### src/rtl/shift_register_pkg.sv
// Shared definitions for the parametrised display shift register: operation
// codes, per-stage source select and the occupancy counter width.
package shift_register_pkg;

   localparam logic [2:0] MODE_HOLD  = 3'd0;
   localparam logic [2:0] MODE_SHL   = 3'd1;
   localparam logic [2:0] MODE_SHR   = 3'd2;
   localparam logic [2:0] MODE_ROL   = 3'd3;
   localparam logic [2:0] MODE_ROR   = 3'd4;
   localparam logic [2:0] MODE_LOAD  = 3'd5;
   localparam logic [2:0] MODE_CLEAR = 3'd6;

   typedef enum logic [2:0] {
      SEL_HOLD  = 3'd0,
      SEL_LEFT  = 3'd1,
      SEL_RIGHT = 3'd2,
      SEL_PAR   = 3'd3,
      SEL_ZERO  = 3'd4
   } sel_e;

   // Enough bits to hold every value from 0 up to and including depth.
   function automatic int count_width(input int depth);
      return $clog2(depth + 1);
   endfunction

endpackage

### src/rtl/shift_stage.sv
// One W-bit tap of the shift chain: holds, or loads the left neighbour, the
// right neighbour, its parallel word or zero.
module shift_stage
   import shift_register_pkg::*;
#(
   parameter int W = 4
) (
   input  logic         CLK,
   input  logic         RST,
   input  logic         en,
   input  logic [2:0]   sel,
   input  logic [W-1:0] left,
   input  logic [W-1:0] right,
   input  logic [W-1:0] par,
   output logic [W-1:0] q
);

   logic [W-1:0] nxt;

   always_comb begin
      // NOTE: assigning a default before the case keeps this purely combinational (no latch).
      nxt = q;
      case (sel_e'(sel))
         SEL_LEFT:  nxt = left;
         SEL_RIGHT: nxt = right;
         SEL_PAR:   nxt = par;
         SEL_ZERO:  nxt = '0;
         default:   nxt = q;
      endcase
   end

   // NOTE: registers use non-blocking assignments so every tap samples its neighbour's old value.
   always_ff @(posedge CLK or negedge RST) begin
      if (!RST)
         q <= '0;
      else if (en)
         q <= nxt;
   end

endmodule

### src/rtl/shift_register_param.sv
// DEPTH-word display shift register with bidirectional shift, rotate, parallel
// load, clear and occupancy count; every tap is exposed on Dout.
module shift_register_param
   import shift_register_pkg::*;
#(
   parameter int W     = 4,
   parameter int DEPTH = 8
) (
   input  logic                            CLK,
   input  logic                            RST,
   input  logic                            Ce,
   input  logic [2:0]                      Mode,
   input  logic [W-1:0]                    Din,
   input  logic [W*DEPTH-1:0]              Pin,
   output logic [W*DEPTH-1:0]              Dout,
   output logic [W-1:0]                    Sout,
   output logic [count_width(DEPTH)-1:0]   Count,
   output logic                            Full,
   output logic                            Empty
);

   localparam int CW = count_width(DEPTH);

   logic [W-1:0] tap [DEPTH];
   logic [2:0]   sel;

   always_comb begin
      sel = SEL_HOLD;
      case (Mode)
         MODE_SHL, MODE_ROL: sel = SEL_LEFT;
         MODE_SHR, MODE_ROR: sel = SEL_RIGHT;
         MODE_LOAD:          sel = SEL_PAR;
         MODE_CLEAR:         sel = SEL_ZERO;
         default:            sel = SEL_HOLD;
      endcase
   end

   // The chain ends take either the serial input or the wrapped-around tap.
   for (genvar k = 0; k < DEPTH; k++) begin : g_stage
      logic [W-1:0] left_src;
      logic [W-1:0] right_src;

      if (k == 0) begin : g_first
         assign left_src = (Mode == MODE_ROL) ? tap[DEPTH-1] : Din;
      end else begin : g_mid_l
         assign left_src = tap[k-1];
      end

      if (k == DEPTH-1) begin : g_last
         assign right_src = (Mode == MODE_ROR) ? tap[0] : Din;
      end else begin : g_mid_r
         assign right_src = tap[k+1];
      end

      shift_stage #(.W(W)) u_stage (
         .CLK   (CLK),
         .RST   (RST),
         .en    (Ce),
         .sel   (sel),
         .left  (left_src),
         .right (right_src),
         .par   (Pin[W*k +: W]),
         .q     (tap[k])
      );

      assign Dout[W*k +: W] = tap[k];
   end

   assign Full  = (Count == CW'(DEPTH));
   assign Empty = (Count == '0);

   always_ff @(posedge CLK or negedge RST) begin
      if (!RST) begin
         Sout  <= '0;
         Count <= '0;
      end else if (Ce) begin
         case (Mode)
            MODE_SHL: begin
               Sout <= tap[DEPTH-1];
               if (!Full) Count <= Count + 1'b1;
            end
            MODE_SHR: begin
               Sout <= tap[0];
               if (!Full) Count <= Count + 1'b1;
            end
            MODE_LOAD:  Count <= CW'(DEPTH);
            MODE_CLEAR: begin
               Sout  <= '0;
               Count <= '0;
            end
            default: ;
         endcase
      end
   end

endmodule

### config.mk
export PLATFORM = ihp-sg13g2
export DESIGN_NAME = shift_register_param
export DESIGN_NICKNAME = d
export VERILOG_FILES = /design/src/rtl/shift_register_pkg.sv /design/src/rtl/shift_stage.sv /design/src/rtl/shift_register_param.sv
export SDC_FILE = /design/constraint.sdc
export NUM_CORES = 1
export LEC_CHECK = 0
export BUFFER_PORTS_ARGS = -buffer_cell sg13g2_buf_4
export CAP_MARGIN = 20
export CORE_MARGIN = 22
export CORE_UTILIZATION = 45
export DETAILED_ROUTE_END_ITERATION = 12
export PLACE_DENSITY = 0.71
export SLEW_MARGIN = 20
export SYNTH_ARGS = -nofsm -noshare
export SYNTH_HDL_FRONTEND = slang
export SYNTH_SLANG_ARGS = --single-unit
### constraint.sdc
create_clock -name CLK -period 1.1 [get_ports CLK]
set_input_delay 0.11 -clock CLK [delete_from_list [all_inputs] [get_ports CLK]]
set_output_delay 0.11 -clock CLK [all_outputs]
set_load 0.01 [all_outputs]
### ihp-sg13g2_excerpts/config.mk
# Excerpt of ihp-sg13g2/config.mk
# A value set with ?= is a default, which the design's own settings replace.
export DONT_USE_CELLS += \
sg13g2_lgcp_1 \
sg13g2_sighold \
sg13g2_slgcp_1 \
sg13g2_dfrbp_2
export MIN_ROUTING_LAYER    ?= Metal2
export MAX_ROUTING_LAYER    ?= Metal5
### ihp-sg13g2_excerpts/tech.lef
# Excerpt of ihp-sg13g2/lef/sg13g2_tech.lef
LAYER Metal1
  TYPE ROUTING ;
  DIRECTION HORIZONTAL ;
  PITCH 0.42 ;
  WIDTH 0.16 ;
END Metal1
LAYER Metal2
  TYPE ROUTING ;
  DIRECTION VERTICAL ;
  PITCH 0.48 ;
  WIDTH 0.20 ;
END Metal2
LAYER Metal3
  TYPE ROUTING ;
  DIRECTION HORIZONTAL ;
  PITCH 0.42 ;
  WIDTH 0.20 ;
END Metal3
LAYER Metal4
  TYPE ROUTING ;
  DIRECTION VERTICAL ;
  PITCH 0.48 ;
  WIDTH 0.20 ;
END Metal4
LAYER Metal5
  TYPE ROUTING ;
  DIRECTION HORIZONTAL ;
  PITCH 0.42 ;
  WIDTH 0.20 ;
END Metal5
# Excerpt of ihp-sg13g2/lef/sg13g2_stdcell.lef
SITE CoreSite
  CLASS CORE ;
  SIZE 0.48 BY 3.78 ;
END CoreSite
### ihp-sg13g2_excerpts/setRC.tcl
# Excerpt of ihp-sg13g2/setRC.tcl
# kohm/um and pF/um, for estimates until the routed wires are extracted.
set_layer_rc -layer Metal2 -resistance 2.53519E-03 -capacitance 1.69121E-04
set_layer_rc -layer Metal3 -resistance 1.54329E-03 -capacitance 1.82832E-04
set_layer_rc -layer Metal4 -resistance 6.31424E-04 -capacitance 1.66454E-04
set_layer_rc -layer Metal5 -resistance 6.84051E-04 -capacitance 8.57431E-05
set_wire_rc -signal -resistance 2.07259E-03 -capacitance 1.73072E-04
set_wire_rc -clock -resistance 2.48603E-03 -capacitance 1.44812E-04
### ihp-sg13g2_excerpts/cells.lib
/* Parts of the Liberty data used for synthesis and timing (excerpt, values as in the source).
   Cells: for some kinds of gate, the type with the most total area after synthesis (run 1). Some
   cells of the worst setup path after layout (run 1) are included. Some of that path's arcs have
   their delay table, with only the index points near the path's slews and loads. Other cells,
   attributes and tables are omitted. */
/* ihp-sg13g2/lib/sg13g2_stdcell_typ_1p20V_25C.lib */
library (sg13g2_stdcell_typ_1p20V_25C) {
  delay_model : table_lookup;
  capacitive_load_unit (1,pf);
  leakage_power_unit : "1pW";
  time_unit : "1ns";
  voltage_unit : "1V";
  nom_temperature : 25;
  nom_voltage : 1.2;
  operating_conditions (sg13g2_stdcell_typ_1p20V_25C) {
    process : 1;
    temperature : 25;
    voltage : 1.2;
  }
  lu_table_template (TIMING_DELAY_7x7ds1) {
    variable_1 : input_net_transition;
    variable_2 : total_output_net_capacitance;
  }
  cell (sg13g2_a22oi_1) {
    area : 10.8486;
    cell_leakage_power : 138.865;
    pin (Y) {
      direction : "output";
      function : "!((A1*A2)+(B1*B2))";
    }
    pin (A1) {
      direction : "input";
      capacitance : 0.00310361;
    }
    pin (A2) {
      direction : "input";
      capacitance : 0.00309569;
    }
    pin (B1) {
      direction : "input";
      capacitance : 0.00303787;
    }
    pin (B2) {
      direction : "input";
      capacitance : 0.00301539;
    }
  }
  cell (sg13g2_and2_1) {
    area : 9.072;
    cell_leakage_power : 137.61;
    pin (X) {
      direction : "output";
      function : "(A*B)";
    }
    pin (A) {
      direction : "input";
      capacitance : 0.00254256;
    }
    pin (B) {
      direction : "input";
      capacitance : 0.00253612;
    }
  }
  cell (sg13g2_buf_4) {
    area : 14.5152;
    pin (X) {
      direction : "output";
      function : "A";
      timing () {
        related_pin : "A";
        timing_sense : positive_unate;
        timing_type : combinational;
        cell_rise (TIMING_DELAY_7x7ds1) {
          index_1 ("0.0966, 0.174");
          index_2 ("0.001, 0.0936, 0.156");
          values ( \
            "0.112562, 0.189354, 0.233147", \
            "0.142069, 0.221334, 0.264958" \
          );
        }
      }
    }
    pin (A) {
      direction : "input";
      capacitance : 0.00370215;
    }
  }
  cell (sg13g2_dfrbpq_1) {
    area : 48.9888;
    cell_leakage_power : 510.516;
    pin (Q) {
      direction : "output";
      function : "IQ";
      timing () {
        related_pin : "CLK";
        timing_sense : non_unate;
        timing_type : rising_edge;
        cell_fall (TIMING_DELAY_7x7ds1) {
          index_1 ("0.0186, 0.0966");
          index_2 ("0.0234, 0.039");
          values ( \
            "0.209118, 0.243731", \
            "0.246853, 0.281603" \
          );
        }
      }
    }
    pin (CLK) {
      direction : "input";
      capacitance : 0.00276968;
    }
    pin (D) {
      direction : "input";
      capacitance : 0.00141962;
    }
    pin (RESET_B) {
      direction : "input";
      capacitance : 0.00508666;
    }
    ff (IQ,IQN) {
      clear : "RESET_B'";
      clocked_on : "CLK";
      next_state : "D";
    }
  }
  cell (sg13g2_inv_1) {
    area : 5.4432;
    cell_leakage_power : 63.0032;
    pin (Y) {
      direction : "output";
      function : "!(A)";
    }
    pin (A) {
      direction : "input";
      capacitance : 0.00286745;
    }
  }
  cell (sg13g2_nor4_1) {
    area : 10.8864;
    pin (Y) {
      direction : "output";
      function : "!(A+B+C+D)";
      timing () {
        related_pin : "A";
        timing_sense : negative_unate;
        timing_type : combinational;
        cell_rise (TIMING_DELAY_7x7ds1) {
          index_1 ("0.0186, 0.0966, 0.174");
          index_2 ("0.001, 0.0234");
          values ( \
            "0.11587, 0.382602", \
            "0.141161, 0.408673", \
            "0.158012, 0.427982" \
          );
        }
      }
    }
    pin (A) {
      direction : "input";
      capacitance : 0.00298675;
    }
    pin (B) {
      direction : "input";
      capacitance : 0.003003;
    }
    pin (C) {
      direction : "input";
      capacitance : 0.00297233;
    }
    pin (D) {
      direction : "input";
      capacitance : 0.00283259;
    }
  }
}
The excerpt's cells in the synthesized netlist (run 1)
{ "synth_cells_by_type": {"columns": ["cell", "n", "total_area_um2"], "rows": [
  ["dfrbpq_1", 40, 1959.6],
  ["a22oi_1", 58, 629.2],
  ["and2_1", 23, 208.7],
  ["inv_1", 35, 190.5],
  ["buf_4", 3, 43.5],
  ["nor4_1", 3, 32.7],
  ["types not in the excerpt (22)", 154, 1714.6],
  ["total", 316, 4778.8]
]} }

Slew, load and delay along the final worst setup path (run 1)
Loads are pin plus wire capacitance. Wire resistance can move a delay away from a plain table lookup.
{ "layout_launch": {"kind": "reg2out", "launch_clock_arrival_ns": 0.2258} }
{ "layout_arcs": {"columns": ["cell", "pins", "edges", "wire_delay_in_ns", "input_transition_ns", "fanout", "output_load_pF", "cell_delay_ns"], "rows": [
  ["dfrbpq_1", "CLK -> Q", "rise -> fall", 0.0000, 0.0394, 7, 0.0379, 0.2509],
  ["nor4_1", "A -> Y", "fall -> rise", 0.0010, 0.1214, 1, 0.0057, 0.2033],
  ["buf_4", "A -> X", "rise -> rise", 0.0001, 0.1576, 1, 0.0135, 0.1464]
]} }
{ "layout_capture": {"t_arrival_ns": 0.8277, "required_ns": 0.9900, "setup_slack_ns": 0.1623} }

==> results of run 1 <==
==> how the worst min path moves through the flow <==
stage                                     endpoint  slack [ns]  cells after the start
3_5_place_dp                   Sout[1]$_DFFE_PN0P_        0.31                      1
3_3_place_gp                   Sout[3]$_DFFE_PN0P_        0.31                      1
5_1_grt        g_stage[2].u_stage.q[0]$_DFFE_PN0P_        0.08                      1
4_1_cts        g_stage[2].u_stage.q[0]$_DFFE_PN0P_         0.1                      1
2_1_floorplan                 Count[0]$_DFFE_PN0P_        0.21                      0
6_report       g_stage[2].u_stage.q[0]$_DFFE_PN0P_         0.1                      1
==> worst max-delay path: cells and delay by family, from the launching register on <==
family | cells | cell delay [ns]
flip-flops | 1 | 0.25
buffers and inverters | 1 | 0.15
AND/OR/NAND/NOR | 1 | 0.20
==> metal layers <==
metal   up-vias  part of all wire  GRT usage  wire length (µm)
Metal5        -                 0          0                 0
Metal4        0             0.027  0.0002159               335
Metal3       75              0.44     0.1184              5365
Metal2     1264              0.54     0.2043              6630
Metal1     1443                 -          -                 -
==> stage by stage <==
stage | hold slack, ns | std cells
floorplan | 0.2070 | 316
global placement | 0.3118 | 432
detailed placement | 0.3139 | 432
CTS | 0.09539 | 441
global route | 0.08018 | 441
finish | 0.09671 | 441
==> cells in the final DEF (no fill, tap or decap), types with 2 or more instances in the layout <==
cell / netlist / layout
nand3_1: 6 / 6
a21oi_1: 31 / 31
buf_8: 3 / 6
o21ai_1: 13 / 13
nand3b_1: 4 / 4
inv_1: 35 / 35
nor2b_1: 5 / 5
nor2_2: 2 / 2
buf_2: 14 / 13
a21o_1: 30 / 30
nor4_1: 3 / 2
and2_1: 23 / 23
mux2_1: 10 / 10
a221oi_1: 10 / 10
dfrbpq_1: 40 / 40
nand2_1: 6 / 6
nor3_1: 5 / 5
buf_4: 3 / 92
a22oi_1: 58 / 58
buf_1: 7 / 41
==> cells by family (layout without fill, tap and decap cells) <==
| group | after synthesis | in the layout | synth area share |
|---|---|---|---|
| compound gates | 142 | 142 | 0.3253 |
| buf+inv | 62 | 187 | 0.1010 |
| simple gates | 60 | 60 | 0.1196 |
| flops | 40 | 40 | 0.4101 |
| mux | 10 | 10 | 0.03797 |
| xor+xnor | 2 | 2 | 0.006075 |
==> power by group through the flow <==
stage	Clock (W)	Sequential, W	Combinational [W]
finish	0.000629	0.00263	0.00130
global route	0.000694	0.00267	0.00141
CTS	0.000635	0.00262	0.00131
detailed placement	0	0.00264	0.00130
global placement	0	0.00264	0.00127
floorplan	0	0.00262	0.000560
==> synthesized netlist by cell type (all sizes together) <==
master,number,share of area
nand3b,4,0.011
dfrbpq,40,0.41
nand3,6,0.011
and2,23,0.044
xor2,1,0.0030
nor4,3,0.0068
nor3,5,0.0095
a221oi,10,0.030
and4,1,0.0030
a21oi,31,0.059
a22oi,58,0.13
nand2b,2,0.0049
or3,1,0.0027
buf,27,0.061
inv,35,0.040
nor2b,5,0.0095
xnor2,1,0.0030
nand2,7,0.011
a21o,30,0.080
o21ai,13,0.025
mux2,10,0.038
nor2,3,0.0061
==> sequential cells by signal, indices dropped and copies added, names as in the netlist <==
| name | cells |
|---|---|
| g_stage.u_stage.q | 32 |
| Sout | 4 |
| Count | 4 |
==> final cells by class <==
type	count	area, µm²
timing repair buffer	143	1762
clock buffer	9	130.6
fill	567	4091
sequential	40	1960
multi-input combinational	214	2350
inverter	35	190.5
==> impl_metrics.json, run 1 <==
{
  "status": "finished, final reports clean",
  "layout-drive-gt1-share": 0.2630,
  "critPathMaxFanout": 7,
  "p_total_w": 0.004554,
  "drv_cap": 0,
  "gp_congestion": 0.5431,
  "post-route-period-util": 0.8524,
  "crit_path_max_incr_delay_ns": 0.25,
  "first_iter_violations": 219,
  "grt_pass1_vias": 2845,
  "endpoint_kind": "output pin",
  "p_sw_w": 0.001168,
  "hpwl_mm": 10.00,
  "rsz0062_at_grt": "no",
  "cts_made_buffers": 9,
  "wl_mm": 12.33,
  "crit_path_start_kind": "flop",
  "ys_warn_count": 1,
  "fmax_mhz": 1066,
  "crit_slowest_cell": "dfrbpq_1",
  "dp_slack_ns": 0.05996,
  "ctsHtreeMaxLevel": 3,
  "worst_pin_slew_ns": 0.2394,
  "endpoint": "Empty",
  "syn_inst": 316,
  "clk_pin_slew_ns": 0.04,
  "drv_slew": 0,
  "post_cts_resized": 0,
  "num_vias": 2782,
  "clock-root-buffer": "buf_4",
  "arrival_ns": 0.83,
  "placed_area_um2": 6251,
  "comb_power_share": 0.285,
  "p_leak_nw": 300.8,
  "grt-ovfl-total": 0,
  "dieWidth_um": 147.1,
  "r2r_cells": 5,
  "track_usage": 0.07813,
  "antenna_found_initial": 0,
  "yosysSeqAreaShare": 0.4101,
  "setup_ws_ns": 0.1623,
  "syn_avg_cell_area_um2": 15.13,
  "coreArea_um2": 10480,
  "relSlewSlack": 0.9045,
  "synth_cell_types": 28,
  "crit_path_start": "Count[1]$_DFFE_PN0P_",
  "cts_tree": "done",
  "vias_per_cell": 6.308,
  "portBuffers": 83,
  "internal_power_w": 0.003386,
  "fin_tns_setup_ns": 0,
  "cts_sinks": 40,
  "powerDensity_nw_per_um2": 712.4,
  "die_h_um": 147.1,
  "antennaDiodeCount": 0,
  "timing.reg2reg.setup_slack_ns": 0.20,
  "syn_nets": 358,
  "path_cells": "nor4_1 > buf_4",
  "cts_setup_buffers": 0,
  "rr_startpoint": "Count[0]$_DFFE_PN0P_",
  "pwr-share-seq": 0.577,
  "final_core_util": 0.6097,
  "initial_utilization": 0.4560,
  "drc": 0,
  "hold_buffers": 0,
  "post_drt_wl_per_cell_um": 27.96,
  "cts_buffer_depth": 2,
  "num_rows": 27,
  "design_area_um2": 6392,
  "r2r-end": "Count[3]$_DFFE_PN0P_",
  "min_period_ns": 0.9377,
  "irDropWorstVdd_v": 0.01104,
  "grt_pass1_wl_mm": 19.16,
  "netlist_area_um2": 4781,
  "fanout_violations": 0,
  "sw_frac_of_total": 0.2565,
  "pin_count": 84,
  "hp-class": "input pin to asynchronous set/reset pin",
  "grt_start_max_net_pins": 9,
  "die-area_um2": 21630,
  "setup_viol": 0,
  "tapCellCount": 0,
  "ant_nets": 0,
  "hold_viol": 0,
  "crit_required_ns": 0.99,
  "clkPwrFrac": 0.138,
  "ys_ff_latch": 40,
  "crit_type": "flop to output pin",
  "nets": 485,
  "finalClockSkew_ns": 0.007371,
  "dr.pass1.iters": 4,
  "clock_latency_ns": 0.23,
  "area_delta_synth_final_pct": 33.70
}
Power figures use the tool's default switching activity.
==> inputs of run 2 (changes only) <==
--- a/config.mk
+++ b/config.mk
@@ -10,7 +10,7 @@
 export CORE_MARGIN = 22
 export CORE_UTILIZATION = 45
 export DETAILED_ROUTE_END_ITERATION = 12
-export PLACE_DENSITY = 0.71
+export PLACE_DENSITY = 0.74
 export SLEW_MARGIN = 20
 export SYNTH_ARGS = -nofsm -noshare
 export SYNTH_HDL_FRONTEND = slang
==> constraint.sdc (replaced) <==
create_clock -name CLK -period 0.8 [get_ports CLK]
set_input_delay 0.08 -clock CLK [delete_from_list [all_inputs] [get_ports CLK]]
set_output_delay 0.08 -clock CLK [all_outputs]
set_load 0.01 [all_outputs]
==> run 2 against run 1 <==
Net effect:
- highest routed layer is now Metal5
- power rose by 47%
- register-to-register slack got worse by 0.23 ns
- the run now ends with negative setup slack unresolved
- flip-flop and latch count unchanged
- setup slack worse by 0.24 ns
==> impl_metrics.json, run 2 (synthesized netlist as in run 1, its figures left out) <==
{
  "worst_pin_slew_ns": 0.2540,
  "die-area_um2": 21630,
  "grt_pass1_vias": 3048,
  "cts_sinks": 40,
  "cts_tree": "done",
  "hold_buffers": 0,
  "fin_tns_setup_ns": -0.1723,
  "cts_made_buffers": 9,
  "irDropWorstVdd_v": 0.009125,
  "wl_mm": 12.87,
  "fmax_mhz": 1141,
  "coreArea_um2": 10480,
  "drc": 0,
  "post-route-period-util": 1.095,
  "clk_pin_slew_ns": 0.04,
  "timing.reg2reg.setup_slack_ns": -0.03,
  "p_leak_nw": 272.4,
  "num_rows": 27,
  "grt_start_max_net_pins": 9,
  "endpoint_kind": "output pin",
  "nets": 525,
  "ctsHtreeMaxLevel": 3,
  "tapCellCount": 0,
  "vias_per_cell": 6.175,
  "final_core_util": 0.6746,
  "min_period_ns": 0.8763,
  "area_delta_synth_final_pct": 47.93,
  "pin_count": 84,
  "layout-drive-gt1-share": 0.3056,
  "relSlewSlack": 0.8987,
  "largest_reg_flops": 32,
  "finalClockSkew_ns": 0.005801,
  "final_common_cell": "buf_4",
  "metal4WireLength_um": 438,
  "crit_path_start_kind": "flop",
  "arrival_ns": 0.80,
  "metal2_length_mm": 6.768,
  "critPathMaxFanout": 4,
  "num_vias": 2970,
  "gp_congestion": 0.5470,
  "hold_ws_ns": 0.06811,
  "hold_viol": 0,
  "portBuffers": 83,
  "grt_pass1_wl_mm": 20.44,
  "reg_top3": "g_stage.u_stage.q (32), Count (4), Sout (4)",
  "crit_required_ns": 0.72,
  "metal3WireLength_mm": 5.635,
  "layout_common_cells": "buf_4, buf_1, a22oi_1",
  "first_iter_violations": 200,
  "track_usage": 0.08345,
  "antennaDiodeCount": 0,
  "die_h_um": 147.1,
  "fanout_violations": 0,
  "setup_viol": 3,
  "dieWidth_um": 147.1,
  "setup_ws_ns": -0.07626,
  "status": "finished, violations left",
  "drv_slew": 0,
  "regMostFlops": "g_stage.u_stage.q",
  "drv_cap": 0,
  "r2r_cells": 5,
  "r2r-end": "Count[3]$_DFFE_PN0P_",
  "antenna_found_initial": 0,
  "powerDensity_nw_per_um2": 944.4,
  "rsz0062_at_grt": "yes",
  "hpwl_mm": 10.30,
  "violations": "negative setup slack",
  "rr_startpoint": "Count[0]$_DFFE_PN0P_",
  "ant_nets": 0,
  "dr.pass1.iters": 4,
  "post_drt_wl_per_cell_um": 26.75,
  "clock-root-buffer": "buf_4",
  "clock_latency_ns": 0.23,
  "crit_type": "flop to output pin",
  "hp-class": "input pin to asynchronous set/reset pin",
  "grt-ovfl-total": 0,
  "cts_buffer_depth": 2,
  "initial_utilization": 0.4560
}
run 2: cell types whose count changed in the layout (fill, tap and decap cells not counted), sizes merged:
cell	change
buf	+40
run 2: worst max path at each step:
stage | start | to | slack (ns) | cells after the start
floorplan | Mode[1] | g_stage[5].u_stage.q[0]$_DFFE_PN0P_ | -0.005 | 6
global placement | Mode[2] | g_stage[1].u_stage.q[1]$_DFFE_PN0P_ | -0.13 | 7
detailed placement | Mode[2] | g_stage[3].u_stage.q[2]$_DFFE_PN0P_ | -0.16 | 7
CTS | Count[2]$_DFFE_PN0P_ | Full | -0.08 | 3
global route | Count[2]$_DFFE_PN0P_ | Full | -0.13 | 3
finish | Count[2]$_DFFE_PN0P_ | Full | -0.08 | 3
run 2: critical path, cell delays in order, from the launching register on:
cell and delay [ns]:
dfrbpq_2 0.20, buf_8 0.08, nor4_2 0.16, buf_4 0.14
run 2: report_power, final:
group	internal (W)	switching, W
clock network	0.000413	0.000479
logic	0.00130	0.000941
registers	0.00324	0.000302
run 2: stage by stage:
stage	instances	cell area (µm²)	worst slack [ns]	total power, W
CTS	482	7056	-0.08261	0.006686
detailed placement	469	6844	-0.1624	0.005658
global placement	469	6844	-0.1309	0.005605
global route	481	7073	-0.1350	0.007021
floorplan	316	4808	-0.004855	0.004382
finish	481	7073	-0.07626	0.006679
run 2: timing repair:
action | 4_1_cts | 5_1_grt
pin swaps | 2 | 3
endpoints found under the setup margin | 5 | 11
setup buffers | 6 | 1
resized for setup | 9 | 6
run 2: routing by layer:
metal,track usage,vias to the layer above,share of wire
Metal3,0.1272,87,0.44
Metal5,0,-,0.0019
Metal1,-,1533,-
Metal4,0.001727,2,0.034
Metal2,0.2157,1348,0.53
run 2: cell type report:
| type | instances | area, µm² |
|---|---|---|
| Timing Repair Buffer | 183 | 2408 |
| Fill cell | 536 | 3411 |
| Sequential cell | 40 | 1970 |
| Inverter | 35 | 192.3 |
| Multi-Input combinational cell | 214 | 2371 |
| Clock buffer | 9 | 130.6 |
==> inputs of run 3 (changes only) <==
--- a/config.mk
+++ b/config.mk
@@ -8,9 +8,9 @@
 export BUFFER_PORTS_ARGS = -buffer_cell sg13g2_buf_4
 export CAP_MARGIN = 20
 export CORE_MARGIN = 22
-export CORE_UTILIZATION = 45
+export CORE_UTILIZATION = 30
 export DETAILED_ROUTE_END_ITERATION = 12
-export PLACE_DENSITY = 0.74
+export PLACE_DENSITY = 0.53
 export SLEW_MARGIN = 20
 export SYNTH_ARGS = -nofsm -noshare
 export SYNTH_HDL_FRONTEND = slang
==> run 3 against run 2 <==
Net effect:
- the flow still finishes with violations (negative setup slack)
- via count fell by 3.3%
- largest power group unchanged
- critical endpoint unchanged
- largest cell class is now multi-input combinational cells
- global-route usage shrank 1.8 points
- routed wire length is 8.1% higher
- register-to-register slack worse by 0.02 ns
- setup slack gained 0.0018 ns
==> impl_metrics.json, run 3 (synthesized netlist as in run 1, its figures left out) <==
{
  "cts_made_buffers": 9,
  "nets": 522,
  "setup_ws_ns": -0.07449,
  "drv_cap": 0,
  "setup_viol": 6,
  "hold_buffers": 0,
  "p_leak_nw": 598.1,
  "grt-ovfl-total": 0,
  "vias_per_cell": 6.008,
  "worst_pin_slew_ns": 0.2557,
  "grt_pass1_wl_mm": 21.48,
  "layout_common_cells": "buf_4, a22oi_1, buf_1",
  "gp_congestion": 0.5371,
  "cts_sinks": 40,
  "die_h_um": 170.2,
  "grt_pass1_vias": 3089,
  "reg_top3": "g_stage.u_stage.q (32), Count (4), Sout (4)",
  "clock_latency_ns": 0.23,
  "hpwl_mm": 11.22,
  "fin_tns_setup_ns": -0.2531,
  "post_drt_wl_per_cell_um": 29.10,
  "min_period_ns": 0.8745,
  "finalClockSkew_ns": 0.008329,
  "layout-drive-gt1-share": 0.3222,
  "crit_path_start_kind": "flop",
  "relSlewSlack": 0.8980,
  "coreArea_um2": 15690,
  "antennaDiodeCount": 0,
  "initial_utilization": 0.3048,
  "fanout_violations": 0,
  "path_cells": "buf_2 > nor4_2 > buf_4",
  "irDropWorstVdd_v": 0.01363,
  "first_iter_violations": 146,
  "cts_tree": "done",
  "area_delta_synth_final_pct": 44.17,
  "metal4WireLength_um": 284,
  "clk_pin_slew_ns": 0.05,
  "die-area_um2": 28980,
  "drv_slew": 0,
  "final_common_cell": "buf_4",
  "pin_count": 84,
  "ctsHtreeMaxLevel": 3,
  "fmax_mhz": 1144,
  "critPathMaxFanout": 4,
  "hold_viol": 0,
  "crit_path_max_incr_delay_ns": 0.20,
  "dieWidth_um": 170.2,
  "endpoint_kind": "output pin",
  "path_depth": 3,
  "arrival_ns": 0.79,
  "r2r_cells": 6,
  "rsz0062_at_grt": "yes",
  "tapCellCount": 0,
  "num_vias": 2872,
  "drc": 0,
  "cts_buffer_depth": 2,
  "crit_type": "flop to output pin",
  "portBuffers": 83,
  "powerDensity_nw_per_um2": 963.6,
  "hp-class": "input pin to asynchronous set/reset pin",
  "placed_area_um2": 6652,
  "metal3WireLength_mm": 6.319,
  "ant_nets": 0,
  "post-route-period-util": 1.093,
  "track_usage": 0.06558,
  "design_area_um2": 6893,
  "dr.pass1.iters": 4,
  "crit_family": "buffers and inverters",
  "violations": "negative setup slack",
  "regMostFlops": "g_stage.u_stage.q",
  "antenna_found_initial": 0,
  "metal2_length_mm": 7.307,
  "crit_required_ns": 0.72,
  "grt_start_max_net_pins": 9,
  "num_rows": 33,
  "wl_mm": 13.91,
  "crit_slowest_cell": "dfrbpq_2",
  "largest_reg_flops": 32,
  "clock-root-buffer": "buf_4",
  "status": "finished, violations left",
  "top_layer_used": "Metal4",
  "crit_buf_inv": 2
}
[run 3: cell count changes in the layout (fill, tap and decap cells not counted), sizes merged]
cell,change
buf,-3
[run 3: power breakdown]
part           switching (W)  total (W)  internal (W)
Combinational       0.000965    0.00223       0.00127
Sequential          0.000276    0.00352       0.00324
Clock               0.000481   0.000895      0.000413
[run 3: worst paths after layout]
check	startpoint	to	slack, ns
setup / recovery	Count[2]$_DFFE_PN0P_	Full	-0.07
hold / removal	RST	g_stage[6].u_stage.q[2]$_DFFE_PN0P_	0.06
setup reg to reg	Count[0]$_DFFE_PN0P_	Count[3]$_DFFE_PN0P_	-0.05
hold reg to reg	Sout[3]$_DFFE_PN0P_	Sout[3]$_DFFE_PN0P_	0.32
max in group asynchronous	RST	Sout[3]$_DFFE_PN0P_	0.42
min in group CLK	Din[2]	g_stage[0].u_stage.q[2]$_DFFE_PN0P_	0.11
[run 3: repair_timing]
action | 4_1_cts | 5_1_grt
resized for setup | 10 | 14
setup buffers | 5 | 3
endpoints found under the setup margin | 10 | 21
pin swaps | 4 | 2
[run 3: cell type report]
cell class	count	area, µm²
flip-flops and latches	40	1969
inverters	35	190.5
clock buffers	9	130.6
fillers	975	8794
multi-input cells	214	2379
repair buffers	180	2224
[run 3: worst reg2reg max path, stage delays in order (launching register included)]
cell	delay, ns
dfrbpq_2	0.20
buf_2	0.08
buf_8	0.07
and4_1	0.15
nand3_1	0.09
o21ai_1	0.05
a221oi_1	0.08
[run 3: routing by layer]
| layer | track usage | vias up |
|---|---|---|
| Metal1 | - | 1519 |
| Metal2 | 0.1613 | 1297 |
| Metal3 | 0.1072 | 56 |
| Metal4 | 0 | 0 |
| Metal5 | 0 | - |
[run 3: through the flow]
stage                     power, W  utilization  hold WS, ns  setup slack, ns  std cells
final                     0.006642       0.4394      0.05711         -0.07449        478
after CTS                 0.006635       0.4368      0.05017         -0.09648        481
after detailed placement  0.005633       0.4240       0.2927          -0.3124        468
after global routing      0.007014       0.4394      0.03290          -0.1435        478
after global placement    0.005611       0.4235       0.2980          -0.1667        467
after floorplan           0.004382            -       0.1770        -0.004855        316
